## config.mk

```make
export PLATFORM = ihp-sg13g2
export DESIGN_NAME = beat_scheduler_flat
export DESIGN_NICKNAME = d
export VERILOG_FILES = /design/src/rtl/beat_scheduler_if.sv /design/src/rtl/beat_scheduler.sv /design/src/flat_wrapper.sv
export SDC_FILE = /design/constraint.sdc
export NUM_CORES = 1
export LEC_CHECK = 0
export ABC_CLOCK_PERIOD_IN_PS = 2000
export BUFFER_PORTS_ARGS = -buffer_cell sg13g2_buf_4
export CORE_MARGIN = 20
export CORE_UTILIZATION = 50
export DETAILED_ROUTE_END_ITERATION = 8
export PLACE_DENSITY_LB_ADDON = 0.3
export SKIP_CTS_REPAIR_TIMING = 1
export SYNTH_ARGS = -nofsm -noshare
export SYNTH_HDL_FRONTEND = slang
export SYNTH_SLANG_ARGS = --single-unit
```

## constraint.sdc

```tcl
create_clock -name clk -period 2 [get_ports clk]
set_input_delay 0 -clock clk [delete_from_list [all_inputs] [get_ports clk]]
set_output_delay 0 -clock clk [all_outputs]
set_load 0.01 [all_outputs]
```

## src/rtl/beat_scheduler_if.sv

```systemverilog
// Game-sequencer bus: control inputs from buttons/collision, game status outputs.
interface beat_scheduler_if;
    logic       start;
    logic       pause;
    logic       correct_hit;
    logic       incorrect_hit;
    logic       arrow_valid;
    logic [1:0] game_state;
    logic       beat;
    logic       advance;
    logic       window_open;
    logic       miss;
    logic [3:0] level;
    logic [1:0] lives;

    // Stimulus / consumer side
    modport master (
        output start, pause, correct_hit, incorrect_hit, arrow_valid,
        input  game_state, beat, advance, window_open, miss, level, lives
    );

    // Sequencer side
    modport slave (
        input  start, pause, correct_hit, incorrect_hit, arrow_valid,
        output game_state, beat, advance, window_open, miss, level, lives
    );
endinterface

```

## src/rtl/beat_scheduler.sv

```systemverilog
// Tempo-scaled beat generator, hit-window timer and IDLE/RUN/PAUSE/OVER game sequencer.
module beat_scheduler #(
    parameter int unsigned BASE_PERIOD     = 50000000,
    parameter int unsigned MIN_PERIOD      = 12500000,
    parameter int unsigned PERIOD_STEP     = 2500000,
    parameter int unsigned WINDOW          = 10000000,
    parameter int unsigned COMBO_PER_LEVEL = 8,
    parameter int unsigned LIVES           = 3
) (
    input  logic              clk,
    input  logic              reset,
    beat_scheduler_if.slave   bus
);

    typedef enum logic [1:0] {
        ST_IDLE  = 2'd0,
        ST_RUN   = 2'd1,
        ST_PAUSE = 2'd2,
        ST_OVER  = 2'd3
    } state_e;

    localparam int unsigned CNT_W    = 27;
    localparam int unsigned WIN_W    = (WINDOW > 2) ? $clog2(WINDOW) : 1;
    localparam int unsigned COMBO_W  = (COMBO_PER_LEVEL > 2) ? $clog2(COMBO_PER_LEVEL) : 1;
    localparam int unsigned MAX_DROP = BASE_PERIOD - MIN_PERIOD;

    state_e             state_q, state_d;
    logic [CNT_W-1:0]   cnt_q, cnt_d;
    logic [CNT_W-1:0]   period_q, period_d;
    logic [WIN_W-1:0]   win_cnt_q, win_cnt_d;
    logic               win_open_q, win_open_d;
    logic               win_pend_q, win_pend_d;
    logic               hit_taken_q, hit_taken_d;
    logic               beat_q, beat_d;
    logic               advance_q, advance_d;
    logic               miss_q, miss_d;
    logic [COMBO_W-1:0] combo_q, combo_d;
    logic [3:0]         level_q, level_d;
    logic [1:0]         lives_q, lives_d;
    logic [31:0]        drop;
    logic               hit_ok;

    // Next-state, counters, window and scoring
    always_comb begin
        // Clamp on the drop amount so the subtraction can never underflow
        drop        = 32'(level_q) * PERIOD_STEP;
        period_d    = (drop >= MAX_DROP) ? CNT_W'(MIN_PERIOD) : CNT_W'(BASE_PERIOD - drop);
        hit_ok      = win_open_q && !hit_taken_q && (bus.correct_hit || bus.incorrect_hit);
        state_d     = state_q;
        cnt_d       = cnt_q;
        win_cnt_d   = win_cnt_q;
        win_open_d  = win_open_q;
        win_pend_d  = win_pend_q;
        hit_taken_d = hit_taken_q;
        beat_d      = 1'b0;
        advance_d   = 1'b0;
        miss_d      = 1'b0;
        combo_d     = combo_q;
        level_d     = level_q;
        lives_d     = lives_q;

        if (bus.start && state_q != ST_PAUSE) begin
            // Game (re)start: fresh level-0 beat from now
            state_d     = ST_RUN;
            cnt_d       = CNT_W'(BASE_PERIOD - 1);
            win_open_d  = 1'b0;
            win_pend_d  = 1'b0;
            hit_taken_d = 1'b0;
            combo_d     = '0;
            level_d     = '0;
            lives_d     = 2'(LIVES);
        end else begin
            case (state_q)
                ST_IDLE: begin
                    if (cnt_q == '0) begin
                        beat_d = 1'b1;
                        cnt_d  = period_q - CNT_W'(1);
                    end else begin
                        cnt_d = cnt_q - CNT_W'(1);
                    end
                end
                ST_RUN: begin
                    if (lives_q == '0) begin
                        state_d    = ST_OVER;
                        win_open_d = 1'b0;
                        win_pend_d = 1'b0;
                    end else begin
                        if (bus.pause) state_d = ST_PAUSE;
                        if (cnt_q == '0) begin
                            beat_d     = 1'b1;
                            advance_d  = 1'b1;
                            win_pend_d = 1'b1;
                            cnt_d      = period_q - CNT_W'(1);
                        end else begin
                            cnt_d = cnt_q - CNT_W'(1);
                        end
                        // Pending flag survives a pause landing right after advance
                        if (win_pend_q) begin
                            win_pend_d  = 1'b0;
                            win_open_d  = 1'b1;
                            win_cnt_d   = WIN_W'(WINDOW - 1);
                            hit_taken_d = 1'b0;
                        end else if (win_open_q) begin
                            if (hit_ok) begin
                                hit_taken_d = 1'b1;
                                if (bus.incorrect_hit) begin
                                    combo_d = '0;
                                    lives_d = lives_q - 2'd1;
                                end else if (combo_q == COMBO_W'(COMBO_PER_LEVEL - 1)) begin
                                    combo_d = '0;
                                    if (level_q != 4'hF) level_d = level_q + 4'd1;
                                end else begin
                                    combo_d = combo_q + COMBO_W'(1);
                                end
                            end
                            if (win_cnt_q == '0) begin
                                win_open_d = 1'b0;
                                // A hit on the last open cycle still counts
                                if (bus.arrow_valid && !hit_taken_q && !hit_ok) begin
                                    miss_d  = 1'b1;
                                    combo_d = '0;
                                    lives_d = lives_q - 2'd1;
                                end
                            end else begin
                                win_cnt_d = win_cnt_q - WIN_W'(1);
                            end
                        end
                    end
                end
                ST_PAUSE: begin
                    if (!bus.pause) state_d = ST_RUN;
                end
                ST_OVER: ;
                default: state_d = ST_IDLE;
            endcase
        end
    end

    // State and output registers
    always_ff @(posedge clk or negedge reset) begin
        if (!reset) begin
            state_q     <= ST_IDLE;
            cnt_q       <= CNT_W'(BASE_PERIOD - 1);
            period_q    <= CNT_W'(BASE_PERIOD);
            win_cnt_q   <= '0;
            win_open_q  <= 1'b0;
            win_pend_q  <= 1'b0;
            hit_taken_q <= 1'b0;
            beat_q      <= 1'b0;
            advance_q   <= 1'b0;
            miss_q      <= 1'b0;
            combo_q     <= '0;
            level_q     <= '0;
            lives_q     <= 2'(LIVES);
        end else begin
            state_q     <= state_d;
            cnt_q       <= cnt_d;
            period_q    <= period_d;
            win_cnt_q   <= win_cnt_d;
            win_open_q  <= win_open_d;
            win_pend_q  <= win_pend_d;
            hit_taken_q <= hit_taken_d;
            beat_q      <= beat_d;
            advance_q   <= advance_d;
            miss_q      <= miss_d;
            combo_q     <= combo_d;
            level_q     <= level_d;
            lives_q     <= lives_d;
        end
    end

    assign bus.game_state  = state_q;
    assign bus.beat        = beat_q;
    assign bus.advance     = advance_q;
    assign bus.window_open = win_open_q;
    assign bus.miss        = miss_q;
    assign bus.level       = level_q;
    assign bus.lives       = lives_q;

endmodule
```

## src/flat_wrapper.sv

```systemverilog
// flat-port wrapper written by rule: the top's interface ports become plain ports
module beat_scheduler_flat 
#(
    parameter int unsigned BASE_PERIOD     = 50000000,
    parameter int unsigned MIN_PERIOD      = 12500000,
    parameter int unsigned PERIOD_STEP     = 2500000,
    parameter int unsigned WINDOW          = 10000000,
    parameter int unsigned COMBO_PER_LEVEL = 8,
    parameter int unsigned LIVES           = 3
)
  (clk, reset, bus_start, bus_pause, bus_correct_hit, bus_incorrect_hit, bus_arrow_valid, bus_game_state, bus_beat, bus_advance, bus_window_open, bus_miss, bus_level, bus_lives);
  beat_scheduler_if bus_i ();
  input  logic clk;
  input  logic reset;
  input wire logic [$bits(bus_i.start)-1:0] bus_start;
  input wire logic [$bits(bus_i.pause)-1:0] bus_pause;
  input wire logic [$bits(bus_i.correct_hit)-1:0] bus_correct_hit;
  input wire logic [$bits(bus_i.incorrect_hit)-1:0] bus_incorrect_hit;
  input wire logic [$bits(bus_i.arrow_valid)-1:0] bus_arrow_valid;
  output wire logic [$bits(bus_i.game_state)-1:0] bus_game_state;
  output wire logic [$bits(bus_i.beat)-1:0] bus_beat;
  output wire logic [$bits(bus_i.advance)-1:0] bus_advance;
  output wire logic [$bits(bus_i.window_open)-1:0] bus_window_open;
  output wire logic [$bits(bus_i.miss)-1:0] bus_miss;
  output wire logic [$bits(bus_i.level)-1:0] bus_level;
  output wire logic [$bits(bus_i.lives)-1:0] bus_lives;
  assign bus_i.start = bus_start;
  assign bus_i.pause = bus_pause;
  assign bus_i.correct_hit = bus_correct_hit;
  assign bus_i.incorrect_hit = bus_incorrect_hit;
  assign bus_i.arrow_valid = bus_arrow_valid;
  assign bus_game_state = bus_i.game_state;
  assign bus_beat = bus_i.beat;
  assign bus_advance = bus_i.advance;
  assign bus_window_open = bus_i.window_open;
  assign bus_miss = bus_i.miss;
  assign bus_level = bus_i.level;
  assign bus_lives = bus_i.lives;
  beat_scheduler #(.BASE_PERIOD(BASE_PERIOD), .MIN_PERIOD(MIN_PERIOD), .PERIOD_STEP(PERIOD_STEP), .WINDOW(WINDOW), .COMBO_PER_LEVEL(COMBO_PER_LEVEL), .LIVES(LIVES)) u_core (.clk(clk), .reset(reset), .bus(bus_i));
endmodule
```

==> results of run 1 <==
## power by group
| group | switching, uW | internal [uW] |
|---|---|---|
| sequential | 65.7 | 2490 |
| clock | 551 | 1210 |
| combinational | 225 | 132 |
| total | 842 | 3830 |
## worst max-delay path, stage by stage (launching register included)
cell      delay [ps]
dfrbpq_1         230
or4_1            310
or3_2            210
nor4_1           200
buf_1            190
buf_1            150
a21o_1           130
a21oi_1           90
a21oi_1           90
## kinds of logic after synthesis
logic type,count (synthesis),share of synthesized area
mux,8,0.0146
flops,88,0.432
simple gates,319,0.312
buf+inv,89,0.0664
xor+xnor,16,0.0233
compound gates,156,0.151
## per-layer routing
metal | vias up | wire [um]
Metal4 | 12 | 1090
Metal5 | - | 142
Metal3 | 209 | 8940
Metal1 | 2517 | -
Metal2 | 2362 | 9280
## area by class of cell
class,instances,area share
repair buffers,71,0.0637
clock buffers,17,0.0683
inverters,31,0.0154
clock inverters,8,0.00397
multi-input cells,499,0.456
flip-flops and latches,88,0.393
## cell usage in the layout (no fill, tap or decap), types with 5 or more instances in the layout
| master | count |
|---|---|
| a21o_1 | 18 |
| a21oi_1 | 43 |
| nand3b_1 | 10 |
| nor2b_1 | 8 |
| nand4_1 | 20 |
| a22oi_1 | 10 |
| and4_1 | 6 |
| or4_1 | 13 |
| nand2_1 | 51 |
| and2_1 | 16 |
| nor4_2 | 5 |
| inv_1 | 39 |
| nor4_1 | 19 |
| buf_4 | 18 |
| dfrbpq_1 | 88 |
| xor2_1 | 8 |
| buf_16 | 16 |
| o21ai_1 | 83 |
| nand2b_1 | 21 |
| mux2_1 | 8 |
| nor2_1 | 46 |
| nand3_1 | 39 |
| nor3_1 | 22 |
| xnor2_1 | 8 |
| buf_1 | 44 |
| and3_1 | 15 |
| or2_1 | 11 |
| dlygate4sd3_1 | 5 |
| or3_1 | 8 |
## stage by stage
step                       util  std cells  total power, uW  hold WS (ps)  setup WS, ps
final                     0.573        714             4680          57.8           277
after global routing      0.573        714             4820          51.3           153
after CTS                 0.569        709             4700          -163           304
after detailed placement  0.527        684             2920           162           329
after global placement    0.527        684             2910           160           338
after floorplan               -        676             2810          72.3           568
## sequential cells by signal, summed over array words and instances (netlist names)
register / count
u_core.bus.advance: 1
u_core.bus.beat: 1
u_core.bus.game_state: 2
u_core.bus.level: 4
u_core.bus.lives: 2
u_core.bus.miss: 1
u_core.bus.window_open: 1
u_core.cnt_q: 27
u_core.combo_q: 3
u_core.hit_taken_q: 1
u_core.period_q: 20
u_core.win_cnt_q: 24
u_core.win_pend_q: 1
## worst paths after layout
kind                            cells past startpoint  slack (ps)                     startpoint                               end
worst max-delay path                                8         280   u_core.cnt_q[10]$_DFFE_PN0P_       u_core.cnt_q[6]$_DFFE_PN1P_
worst min-delay path                                2          60                          reset  u_core.win_cnt_q[11]$_DFFE_PN0P_
worst max register to register                      8         280   u_core.cnt_q[10]$_DFFE_PN0P_       u_core.cnt_q[6]$_DFFE_PN1P_
worst min register to register                      2         290  u_core.combo_q[0]$_DFFE_PN0P_     u_core.combo_q[0]$_DFFE_PN0P_
max in group asynchronous                           4        1420                          reset      u_core.cnt_q[18]$_DFFE_PN0P_
min in group clk                                    5         140                bus_correct_hit     u_core.combo_q[0]$_DFFE_PN0P_
==> summary by stage, run 1 <==
Place
Routability-driven placement finished with a final weighted congestion of roughly 0.56. In this run the cell area measured after placement is 10100 um2. The count of port buffers added during placement is 18. The HPWL after detailed placement is 14800 um.

Setup path
Data on the critical path arrives at its endpoint at 1890 ps. The critical path launch point type is a register. At the worst endpoint, the required time is 2170 ps. The category of the worst setup path capture point is a register.

The largest driver fanout on the critical path is 7. The startpoint-to-endpoint class of the critical path is register to register.

Clock tree
In this run the deepest clock path goes through 2 buffers. After clock tree synthesis, the clock-pin slew on the worst setup and hold paths is 30 ps. In this run the clock root is driven by a buf_8. For the worst-skew pair, the clock arrives at the later sink with an insertion delay of 300 ps. The number of H-tree levels is 4. The number of buffers inserted during clock tree synthesis is 17. The number of clock sinks seen by CTS is 88. The CTS tree is built.

Drt
The violation count after the first detailed-route iteration is 385. Using the TritonRoute via totals, the vias-per-cell ratio works out to 7.14. Summing over every cut layer, the via total after detailed routing is 5100.

The total DRC errors in the routed layout is 0. After detailed routing, the average wire length per cell comes to 27.3 um. The first TritonRoute pass finished after 5 iterations. The number of nets with antenna violations after detailed routing is 0. Summed over all layers, the routed wires come to 19500 um.

Global routing
Metal2 is the most crowded layer. The number of antenna violations at the first check in global routing is 0. The routing usage on Metal3 is 0.131. The global-route Metal2 utilization is 0.194. In the global route stage, Metal4 resource usage came out at 0.00313. Global routing finished with a remaining overflow of 0. The via count of the first global-routing pass is 5035. Entering global routing, the biggest net connects 17 pins. The first-pass GRT wire length is 31400 um.

Across every metal layer, demand over resource in global routing totals 0.0809.

Power and ir drop
In this run the static leakage power is 0.574 uW. Power spread over the standard cell area amounts to about 430 nW/um2. Across the VDD grid, the largest voltage drop is 6.23 mV.

Timing
The transition time at the pin with the least slew margin is 590 ps. The relative slew slack is 0.765. The max-fanout violation count was 1. The final count of hold timing violations is 0. Adding up every negative setup slack in the final design gives 0 ps. The shortest period the worst path allows is about 1700 ps. The top achievable clock speed is 0.580 GHz.

Setup repair after global routing left no endpoint under its margin. The clock skew is 8.39 ps. The final-report max-slew violation count is 0.

The number of setup violations in the final report is 0. Dividing the final minimum period by the clock period gives 0.862.

Final layout
The repair_antennas step left the layout with diodes totalling 0. Registers take 4310 um2. The layout-stage area growth over the synthesis result is 10.0%. The layout has 1017 filler cells. The summed area of non-filler cells in the final layout is 11000 um2.

The final layout contains 715 nets. Of the cells placed in the final design, the portion with a size suffix greater than 1 is 0.0756. In the final layout, the multi-input gates occupy 5000 um2.

Status
The final reports fail on fanout limit. The run finished, with violations left.

Die
The area enclosed by the die boundary is ~33000 um2. The cell row count is 36. The design received a total of 0 well taps at floorplan.

In this run the count of I/O pins placed on the die edge is 19. From bottom edge to top edge, the die measures 181 um. In this run the horizontal extent of the chip is 181 um. The initial utilization of the core area, before any placement, comes to 0.521. The placeable core area is approximately 19000 um2.

Synthesis
The share of the synthesized area in the top cell type is 0.432. The synthesis warning total is 1. The leading cell type by number of instances after synthesis is dfrbpq_1. By count the netlist is led by dfrbpq_1, o21ai_1, nand2_1, nor2_1, a21oi_1. The count of cell types in the netlist is 37. For this run, the leading register cell type out of synthesis is dfrbpq_1. In this run, synthesis produced a sequential element count of between 80 and 90. The share of the Yosys chip area taken by registers is 0.432. The mean post-synth cell area is 14.7 um2.

The gate count of the mapped netlist is 676. The library cell with the largest summed area after synthesis is dfrbpq_1. By area the synthesized netlist is led by dfrbpq_1, o21ai_1, a21oi_1. Synthesis produced a netlist with a net count of about 700. The cell area that synthesis handed to floorplanning was 9970 um2.

Min path
The min-delay analysis places its worst path in the category input port to async pin.

Run
Across the run, the number of max-cap violations was 0.
Power figures use the tool's default switching activity.
==> run 2, diff against run 1 <==
ABC_CLOCK_PERIOD_IN_PS = 2009   (was 2000)
clock period = 2.01 ns   (was 2 ns; I/O delays follow)
==> run 2 against run 1 <==
Net effect:
- the run still ends with fanout limit unresolved
- via count grew 1.7%
- largest power group unchanged
- hold slack lost 0.83 ps
- cell count down 0.14%
- sequential power about the same
- non-clock buffer count fell by 1
- sequential share of layout area hardly changed
- power down 0.44%
- clock-buffer cell count is the same
==> summary by stage, run 2 (synthesis gave the netlist of run 1 again) <==
Final layout
The summed area of non-filler cells in the final layout is 11000 um2 (about the same). The number of diodes added for antenna fixing is 0 (unchanged). Top Registers: u_core.cnt_q x27, u_core.win_cnt_q x24, u_core.period_q x20 (unchanged). The most flop-heavy register is u_core.cnt_q (unchanged). Commonest cells after routing, fill and taps aside: dfrbpq_1, o21ai_1, nand2_1, nor2_1 (was dfrbpq_1, o21ai_1, nand2_1, nor2_1, buf_1). The utilization of the core after routing is 0.573 (about the same). The layout-stage area growth over the synthesis result was 9.94% (was 10.0%). The number of nets in the finished design is 714 (was 715). The most common library cell in the layout ignoring fill and taps was dfrbpq_1 (unchanged). The flip-flop count of the largest register, all copies and words added is 27 (unchanged).

The share of final-layout standard cells stronger than drive strength 1 is 0.0757 (was 0.0756). The number of standard cells in the final layout excluding fillers came to 713 (was 714).

Timing
The least setup slack across all paths after layout was 203 ps (was 277 ps). The number of setup violations in the final report is 0 (unchanged). The final count of hold timing violations was 0 (unchanged). The ratio of final minimum period to clock period is 0.899 (was 0.862).

The clock skew is 6.04 ps (was 8.39 ps). The max-fanout violation count was 1 (unchanged). The relative slew slack is 0.778 (was 0.765). The top achievable clock speed was 0.553 GHz (was 0.580 GHz). The final-report max-slew violation count came to 0 (unchanged). RSZ-0062 raised after global routing: false (unchanged). The shortest period the worst path allows is 1810 ps (was 1720 ps). The setup TNS is 0 ps (unchanged).

The transition time at the pin with the least slew margin came to 556 ps (was 590 ps).

Drt
The length of the first detailed-routing pass in iterations is 6 (was 5). The total DRC errors in the routed layout is 0 (unchanged). The routed via count is 5188 (was 5100). The number of nets with antenna violations after detailed routing was 0 (unchanged).

The violation count after the first detailed-route iteration is 372 (was 385). The per-cell routed wire length is 27.4 um (was 27.3 um). The routed wire length is 19600 um (was 19500 um).

The post-detailed-route via-to-cell ratio is 7.28 (was 7.14).

Power and ir drop
The sequential share of power is 0.547 (about the same). The internal power is 3810 uW (was 3830 uW). The net switching power is 841 uW (was 842 uW). The worst voltage drop across the vdd grid is 4.90 mV (was 6.23 mV). The power density over the cells is 425 nW/um2 (was 426 nW/um2).

The portion of total power attributed to the clock network is 0.378 (was 0.376). The standby leakage power is 0.568 uW (was 0.574 uW). The part of the total power dissipated in combinational logic was 0.075 (was 0.076). The switching part of the total is 0.181 (was 0.180).

Min path
The kind of path behind the tightest hold check is input port to async pin (unchanged).

Clock tree
The CTS tree was built (unchanged). The clock transition at the registers of the reported paths was 30 ps (about the same). The root cell of the clock tree was buf_8 (unchanged). The number of buffers inserted during clock tree synthesis is 17 (unchanged). The maximum buffer depth of the clock tree was 2 (unchanged). The number of H-tree levels is 4 (unchanged).

The number of clock sinks seen by CTS came to 88 (unchanged). The clock latency reported for the late side of the worst-skew pair is 300 ps (about the same).

Die
The placeable core area is 19100 um2 (unchanged). The cell row count was 36 (unchanged). The number of ports placed on the die boundary is 19 (unchanged). The effective utilization at floorplan came to 0.521 (unchanged).

The height of the die is 181 um (unchanged). The width of the die is 181 um (unchanged). The area enclosed by the die boundary is 32800 um2 (unchanged). The total number of tap cells is 0 (unchanged).

Global routing
The aggregate global routing overflow is 0 (unchanged). The via count of the first global-routing pass is 4954 (was 5035). The maximum number of pins on one net before global-route repair was 17 (unchanged).

The first-pass GRT wire length is 31200 um (was 31400 um). The global-route usage over all layers is 0.0806 (was 0.0809). The number of antenna violations at the first check in global routing is 0 (unchanged).

Setup path
The critical path launch point type is a register (unchanged). The category of the worst setup path capture point is a register (unchanged). The worst reg-to-reg path cell count is 7 (was 8).

The required time of the critical path is 2190 ps (was 2170 ps). The startpoint-to-endpoint class of the critical path is register to register (unchanged). The slack of the worst reg-to-reg path is 200 ps (was 280 ps). The largest driver fanout on the critical path is 8 (was 7). The arrival time of data at the critical path endpoint is 1980 ps (was 1890 ps).

Place
The worst setup slack before clock tree synthesis is 307 ps (was 329 ps). The routability-driven placement congestion ratio is 0.557 (unchanged). The post-placement cell count is 683 (was 684). The HPWL after detailed placement came to 14900 um (was 14800 um). The count of port buffers added during placement is 18 (unchanged). The post-placement cell area was 10100 um2 (about the same).

Status
Run status: finished with violations (unchanged). Violated checks: fanout limit (unchanged).

Run
The count of maximum capacitance violations is 0 (unchanged).
==> run 2: cell count changes in the layout (fill, tap and decap cells not counted) <==
| cell | change |
|---|---|
| buf_1 | -1 |
==> run 2: cell type report <==
cell class                      count  area (um2)
Clock inverter                      8        43.5
Multi-Input combinational cell    499        5000
Fill cell                        1039        8180
Inverter                           31         169
Clock buffer                       17         749
Timing Repair Buffer               70         691
Sequential cell                    88        4310
==> run 2: power groups by stage <==
stage	Clock (uW)	Sequential, uW	Combinational [uW]
3_5_place_dp	0	2570	341
3_3_place_gp	0	2560	330
2_1_floorplan	0	2540	253
6_report	1760	2550	350
5_1_grt	1850	2560	389
4_1_cts	1790	2550	343
==> run 2: metal layers <==
metal | global-route usage | vias to the layer above | wire length, um
Metal5 | 0 | - | 25
Metal3 | 0.128 | 265 | 8910
Metal2 | 0.197 | 2402 | 9280
Metal1 | - | 2513 | -
Metal4 | 0.00504 | 8 | 1350
==> run 2: worst paths after layout <==
path | from | to
setup / recovery | u_core.cnt_q[22]$_DFFE_PN1P_ | u_core.cnt_q[12]$_DFFE_PN1P_
hold / removal | reset | u_core.win_cnt_q[10]$_DFFE_PN0P_
setup reg to reg | u_core.cnt_q[22]$_DFFE_PN1P_ | u_core.cnt_q[12]$_DFFE_PN1P_
hold reg to reg | u_core.combo_q[0]$_DFFE_PN0P_ | u_core.combo_q[0]$_DFFE_PN0P_
max in group asynchronous | reset | u_core.cnt_q[18]$_DFFE_PN0P_
min in group clk | bus_correct_hit | u_core.combo_q[0]$_DFFE_PN0P_
==> run 2: worst max-delay path: stages (launching register included) <==
cell and delay (ps):
dfrbpq_1 220, nand3b_1 320, nor2_1 300, nand4_1 240, buf_1 240, o21ai_1 170
and2_1 120, a21o_1 70
==> run 2: metrics by stage <==
stage / hold slack (ps) / power [uW]
3_3_place_gp: 159 / 2890
5_1_grt: 58.1 / 4800
4_1_cts: -154 / 4670
3_5_place_dp: 167 / 2910
6_report: 57.0 / 4660
2_1_floorplan: 72.3 / 2800
==> run 3, diff against run 2 <==
ABC_AREA = 1   (was default)
==> run 3 against run 2 <==
Net effect:
- the run still ends with fanout limit unresolved
- global-route usage down 0.92 points
- utilization grew 1.8 points
- final area is 8.8% lower
- clock skew up 1.8 ps
- synthesized area shrank 13%
- flip-flop and latch count unchanged
- die area is 10% lower
- clock-buffer cell count stayed put
- critical endpoint is now u_core.win_cnt_q[3]$_DFFE_PN0P_
- largest cell class is now flip-flops and latches
- highest routed layer is now Metal4
==> summary by stage, run 3 <==
Status
Run status: finished with violations (unchanged). Violated checks: fanout limit (unchanged).

Final layout
The share of final-layout standard cells stronger than drive strength 1 is 0.153 (was 0.0757). The fill cell instance count of the final layout was 903 (was 1039). The flip-flop count of the largest register, all copies and words added is 27 (unchanged). The number of diodes added for antenna fixing is 0 (unchanged).

Commonest cells after routing, fill and taps aside: nand2_1, inv_1, dfrbpq_1, nor2_1, buf_1 (was dfrbpq_1, o21ai_1, nand2_1, nor2_1). Top Registers: u_core.cnt_q x27, u_core.win_cnt_q x24, u_core.period_q x20 (unchanged). The summed area of non-filler cells in the final layout is 9990 um2 (was 11000 um2). The number of nets in the finished design is 718 (was 714). The layout-stage area growth over the synthesis result is 15.0% (was 9.94%). The most flop-heavy register is u_core.cnt_q (unchanged). The most common library cell in the layout ignoring fill and taps is nand2_1 (was dfrbpq_1). The area of the multi-input gates is 3860 um2 (was 5000 um2). The register cell area after layout is 4320 um2 (was 4310 um2). The utilization of the core after routing came to 0.591 (was 0.573).

Drt
The per-cell routed wire length is 21.5 um (was 27.4 um). The routed via count is 4392 (was 5188). The routed length on Metal4 is 850 um (was 1350 um).

The length of the first detailed-routing pass in iterations was 4 (was 6). The Metal2 wire length was 8280 um (was 9280 um). The number of nets with antenna violations after detailed routing is 0 (unchanged).

The total DRC errors in the routed layout is 0 (unchanged). The amount of wire on Metal3 after detailed routing came to 6310 um (was 8910 um). The violation count after the first detailed-route iteration is 314 (was 372). The post-detailed-route via-to-cell ratio is 6.13 (was 7.28). The routed wire length is 15400 um (was 19600 um).

Place
The count of port buffers added during placement is 18 (unchanged). The post-placement cell area is 9200 um2 (was 10100 um2). The HPWL after detailed placement is 11500 um (was 14900 um).

The routability-driven placement congestion ratio is 0.479 (was 0.557).

Timing
RSZ-0062 raised after global routing: true (was false). The max-fanout violation count was 1 (unchanged). The relative slew slack was 0.838 (was 0.778).

The ratio of final minimum period to clock period is 0.979 (was 0.899). The clock skew is 7.82 ps (was 6.04 ps). The final-report max-slew violation count is 0 (unchanged). The final count of hold timing violations was 0 (unchanged). The number of setup violations in the final report is 0 (unchanged).

The top achievable clock speed is 0.508 GHz (was 0.553 GHz). The shortest period the worst path allows was 1970 ps (was 1810 ps). The transition time at the pin with the least slew margin is 406 ps (was 556 ps).

Setup path
Cell Chain, Critical Path: nor3_2, nand2b_2, nor2_2, nand2_2, nor2_2, nand2_2, nor2_2, nand4_1, nor3_2, nand2_2, nor2_2, nand3_1, nor2_2, o21ai_1, buf_2, buf_8, nand3_1, nand2_2 (was nand3b_1, nor2_1, nand4_1, buf_1, o21ai_1, and2_1, a21o_1). The category of the worst setup path capture point is a register (unchanged). The launching element of the worst setup path is u_core.win_cnt_q[2]$_DFFE_PN0P_ (was u_core.cnt_q[22]$_DFFE_PN1P_). The arrival time of data at the critical path endpoint is 2190 ps (was 1980 ps). The critical path launch point type is a register (unchanged).

The required time of the critical path was 2230 ps (was 2190 ps). The cell occurring most often along the worst timing path is nor2_2. The highest cell delay on the worst timing path is 190 ps (was 320 ps). The startpoint-to-endpoint class of the critical path was register to register (unchanged). The cell class contributing the biggest share of worst-path delay is simple AND/OR/NAND/NOR gates (unchanged). The largest driver fanout on the critical path is 8 (unchanged). The slowest cell on the critical path is dfrbpq_2 (was nand3b_1). The reg-to-reg startpoint is u_core.win_cnt_q[2]$_DFFE_PN0P_ (was u_core.cnt_q[22]$_DFFE_PN1P_).

The number of buffer and inverter stages on the critical path was 2 (was 1).

Synthesis
The share of the synthesized area in the top cell type was 0.496 (was 0.432). The post-synthesis instance area is 8690 um2 (was 9970 um2). The net count of the mapped netlist came to 622 (was 683). The part of the Yosys area used for sequential elements is 0.496 (was 0.432). The count of cell types in the netlist is 27 (was 37). The flip-flop cell with the highest count after synthesis is dfrbpq_1 (unchanged). The number of flip-flops and latches in the synthesized netlist is 88 (unchanged).

The library cell with the largest summed area after synthesis is dfrbpq_1 (unchanged). The gate count of the mapped netlist is 615 (was 676). Top post-synthesis cells by area: dfrbpq_1, nand2_1, nor2_1 (was dfrbpq_1, o21ai_1, a21oi_1).

Leading post-synthesis cells by instance count: nand2_1, dfrbpq_1, inv_1, nor2_1, o21ai_1 (was dfrbpq_1, o21ai_1, nand2_1, nor2_1, a21oi_1). The leading cell type by number of instances after synthesis is nand2_1 (was dfrbpq_1). The mean post-synth cell area is 14.1 um2 (was 14.7 um2). The synthesis warning total was 1 (unchanged).

Global routing
The global-route Metal2 utilization is 0.189 (was 0.197). The most used routing layer in global routing is Metal2 (unchanged). The aggregate global routing overflow is 0 (unchanged). The via count of the first global-routing pass is 4078 (was 4954). The global-route usage over all layers is 0.0714 (was 0.0806). The maximum number of pins on one net before global-route repair is 17 (unchanged). The Metal4 track demand over resource in global routing came to 0.000625 (was 0.00504). The first-pass GRT wire length is 24300 um (was 31200 um). The routing usage on Metal3 was 0.105 (was 0.128).

The number of antenna violations at the first check in global routing is 0 (unchanged).

Clock tree
The maximum buffer depth of the clock tree was 2 (unchanged). The clock latency reported for the late side of the worst-skew pair is 340 ps (was 300 ps). The number of buffers inserted during clock tree synthesis is 17 (unchanged).

The clock transition at the registers of the reported paths is 30 ps (about the same). The number of clock sinks seen by CTS came to 88 (unchanged). The root cell of the clock tree is buf_4 (was buf_8). The CTS tree is built (unchanged). The number of H-tree levels is 4 (unchanged).

Die
The width of the die is 172 um (was 181 um). The height of the die is 172 um (was 181 um). The number of ports placed on the die boundary is 19 (unchanged). The area enclosed by the die boundary is 29500 um2 (was 32800 um2). The effective utilization at floorplan is 0.514 (was 0.521). The total number of tap cells is 0 (unchanged). The cell row count came to 34 (was 36). The placeable core area is 16900 um2 (was 19100 um2).

Min path
The kind of path behind the tightest hold check is input port to register (was input port to async pin). The hold path startpoint is bus_correct_hit.

Power and ir drop
The power density over the cells came to 493 nW/um2 (was 425 nW/um2). The worst voltage drop across the vdd grid is 26.4 mV (was 4.90 mV). The standby leakage power is 0.487 uW (was 0.568 uW).

Run
The count of maximum capacitance violations is 0 (unchanged).
[run 3: cell types whose count changed in the layout (fill, tap and decap cells not counted), sizes merged, moves of 24 or more]
cell / previous run / this run
buf: 82 / 111
inv: 39 / 84
nand2: 54 / 143
nor2: 48 / 81
nor4: 24 / 0
o21ai: 83 / 49
[run 3: cell families (layout without fill, tap and decap cells)]
kind of cell,Yosys count,after routing,synth area share
buffers and inverters,97,199,0.0700
flip-flops,88,88,0.496
AND/OR/NAND/NOR,319,319,0.306
XOR/XNOR,13,13,0.0217
AO/OA/AOI/OAI,98,98,0.106
[run 3: per-stage QoR]
stage                     setup WS, ps  setup TNS (ps)  cells  total power, uW  hold slack (ps)
after floorplan                   13.4               0    615             3500             97.0
after CTS                         3.95               0    693             4860             -146
final                             42.3               0    717             4920             16.3
after global routing              -121           -2890    717             5150             14.9
after global placement            93.3               0    668             3750              205
after detailed placement          15.9               0    668             3790              204
[run 3: layout make-up]
cell class / count / area share
clock inverter: 8 / 0.00436
multi-input combinational: 430 / 0.386
sequential: 88 / 0.433
clock buffer: 17 / 0.0392
timing repair buffer: 98 / 0.0961
inverter: 76 / 0.0418
[run 3: where the power goes]
part           switching (uW)  internal [uW]
clock                     453            612
sequential                117           2670
combinational             628            445
[run 3: final timing paths]
path	slack [ps]	cells past startpoint	end
max in group asynchronous	1130	5	u_core.win_cnt_q[3]$_DFFE_PN0P_
min in group asynchronous	230	2	u_core.bus.game_state[0]$_DFFE_PN0P_
hold / removal	20	6	u_core.bus.miss$_DFF_PN0_
setup reg to reg	40	18	u_core.win_cnt_q[3]$_DFFE_PN0P_
hold reg to reg	260	0	u_core.period_q[5]$_DFF_PN0_
setup / recovery	40	18	u_core.win_cnt_q[3]$_DFFE_PN0P_
[run 3: worst min-delay path, stage by stage]
cell and delay [ps]:
buf_4 70, o21ai_1 70, inv_1 50, nor3_1 40, nand2_2 50, nor3_1 40
[run 3: per-layer routing]
metal / vias up / share of wire
Metal3: 168 / 0.41
Metal4: 0 / 0.055
Metal2: 1984 / 0.54
Metal1: 2240 / -
Metal5: - / 0
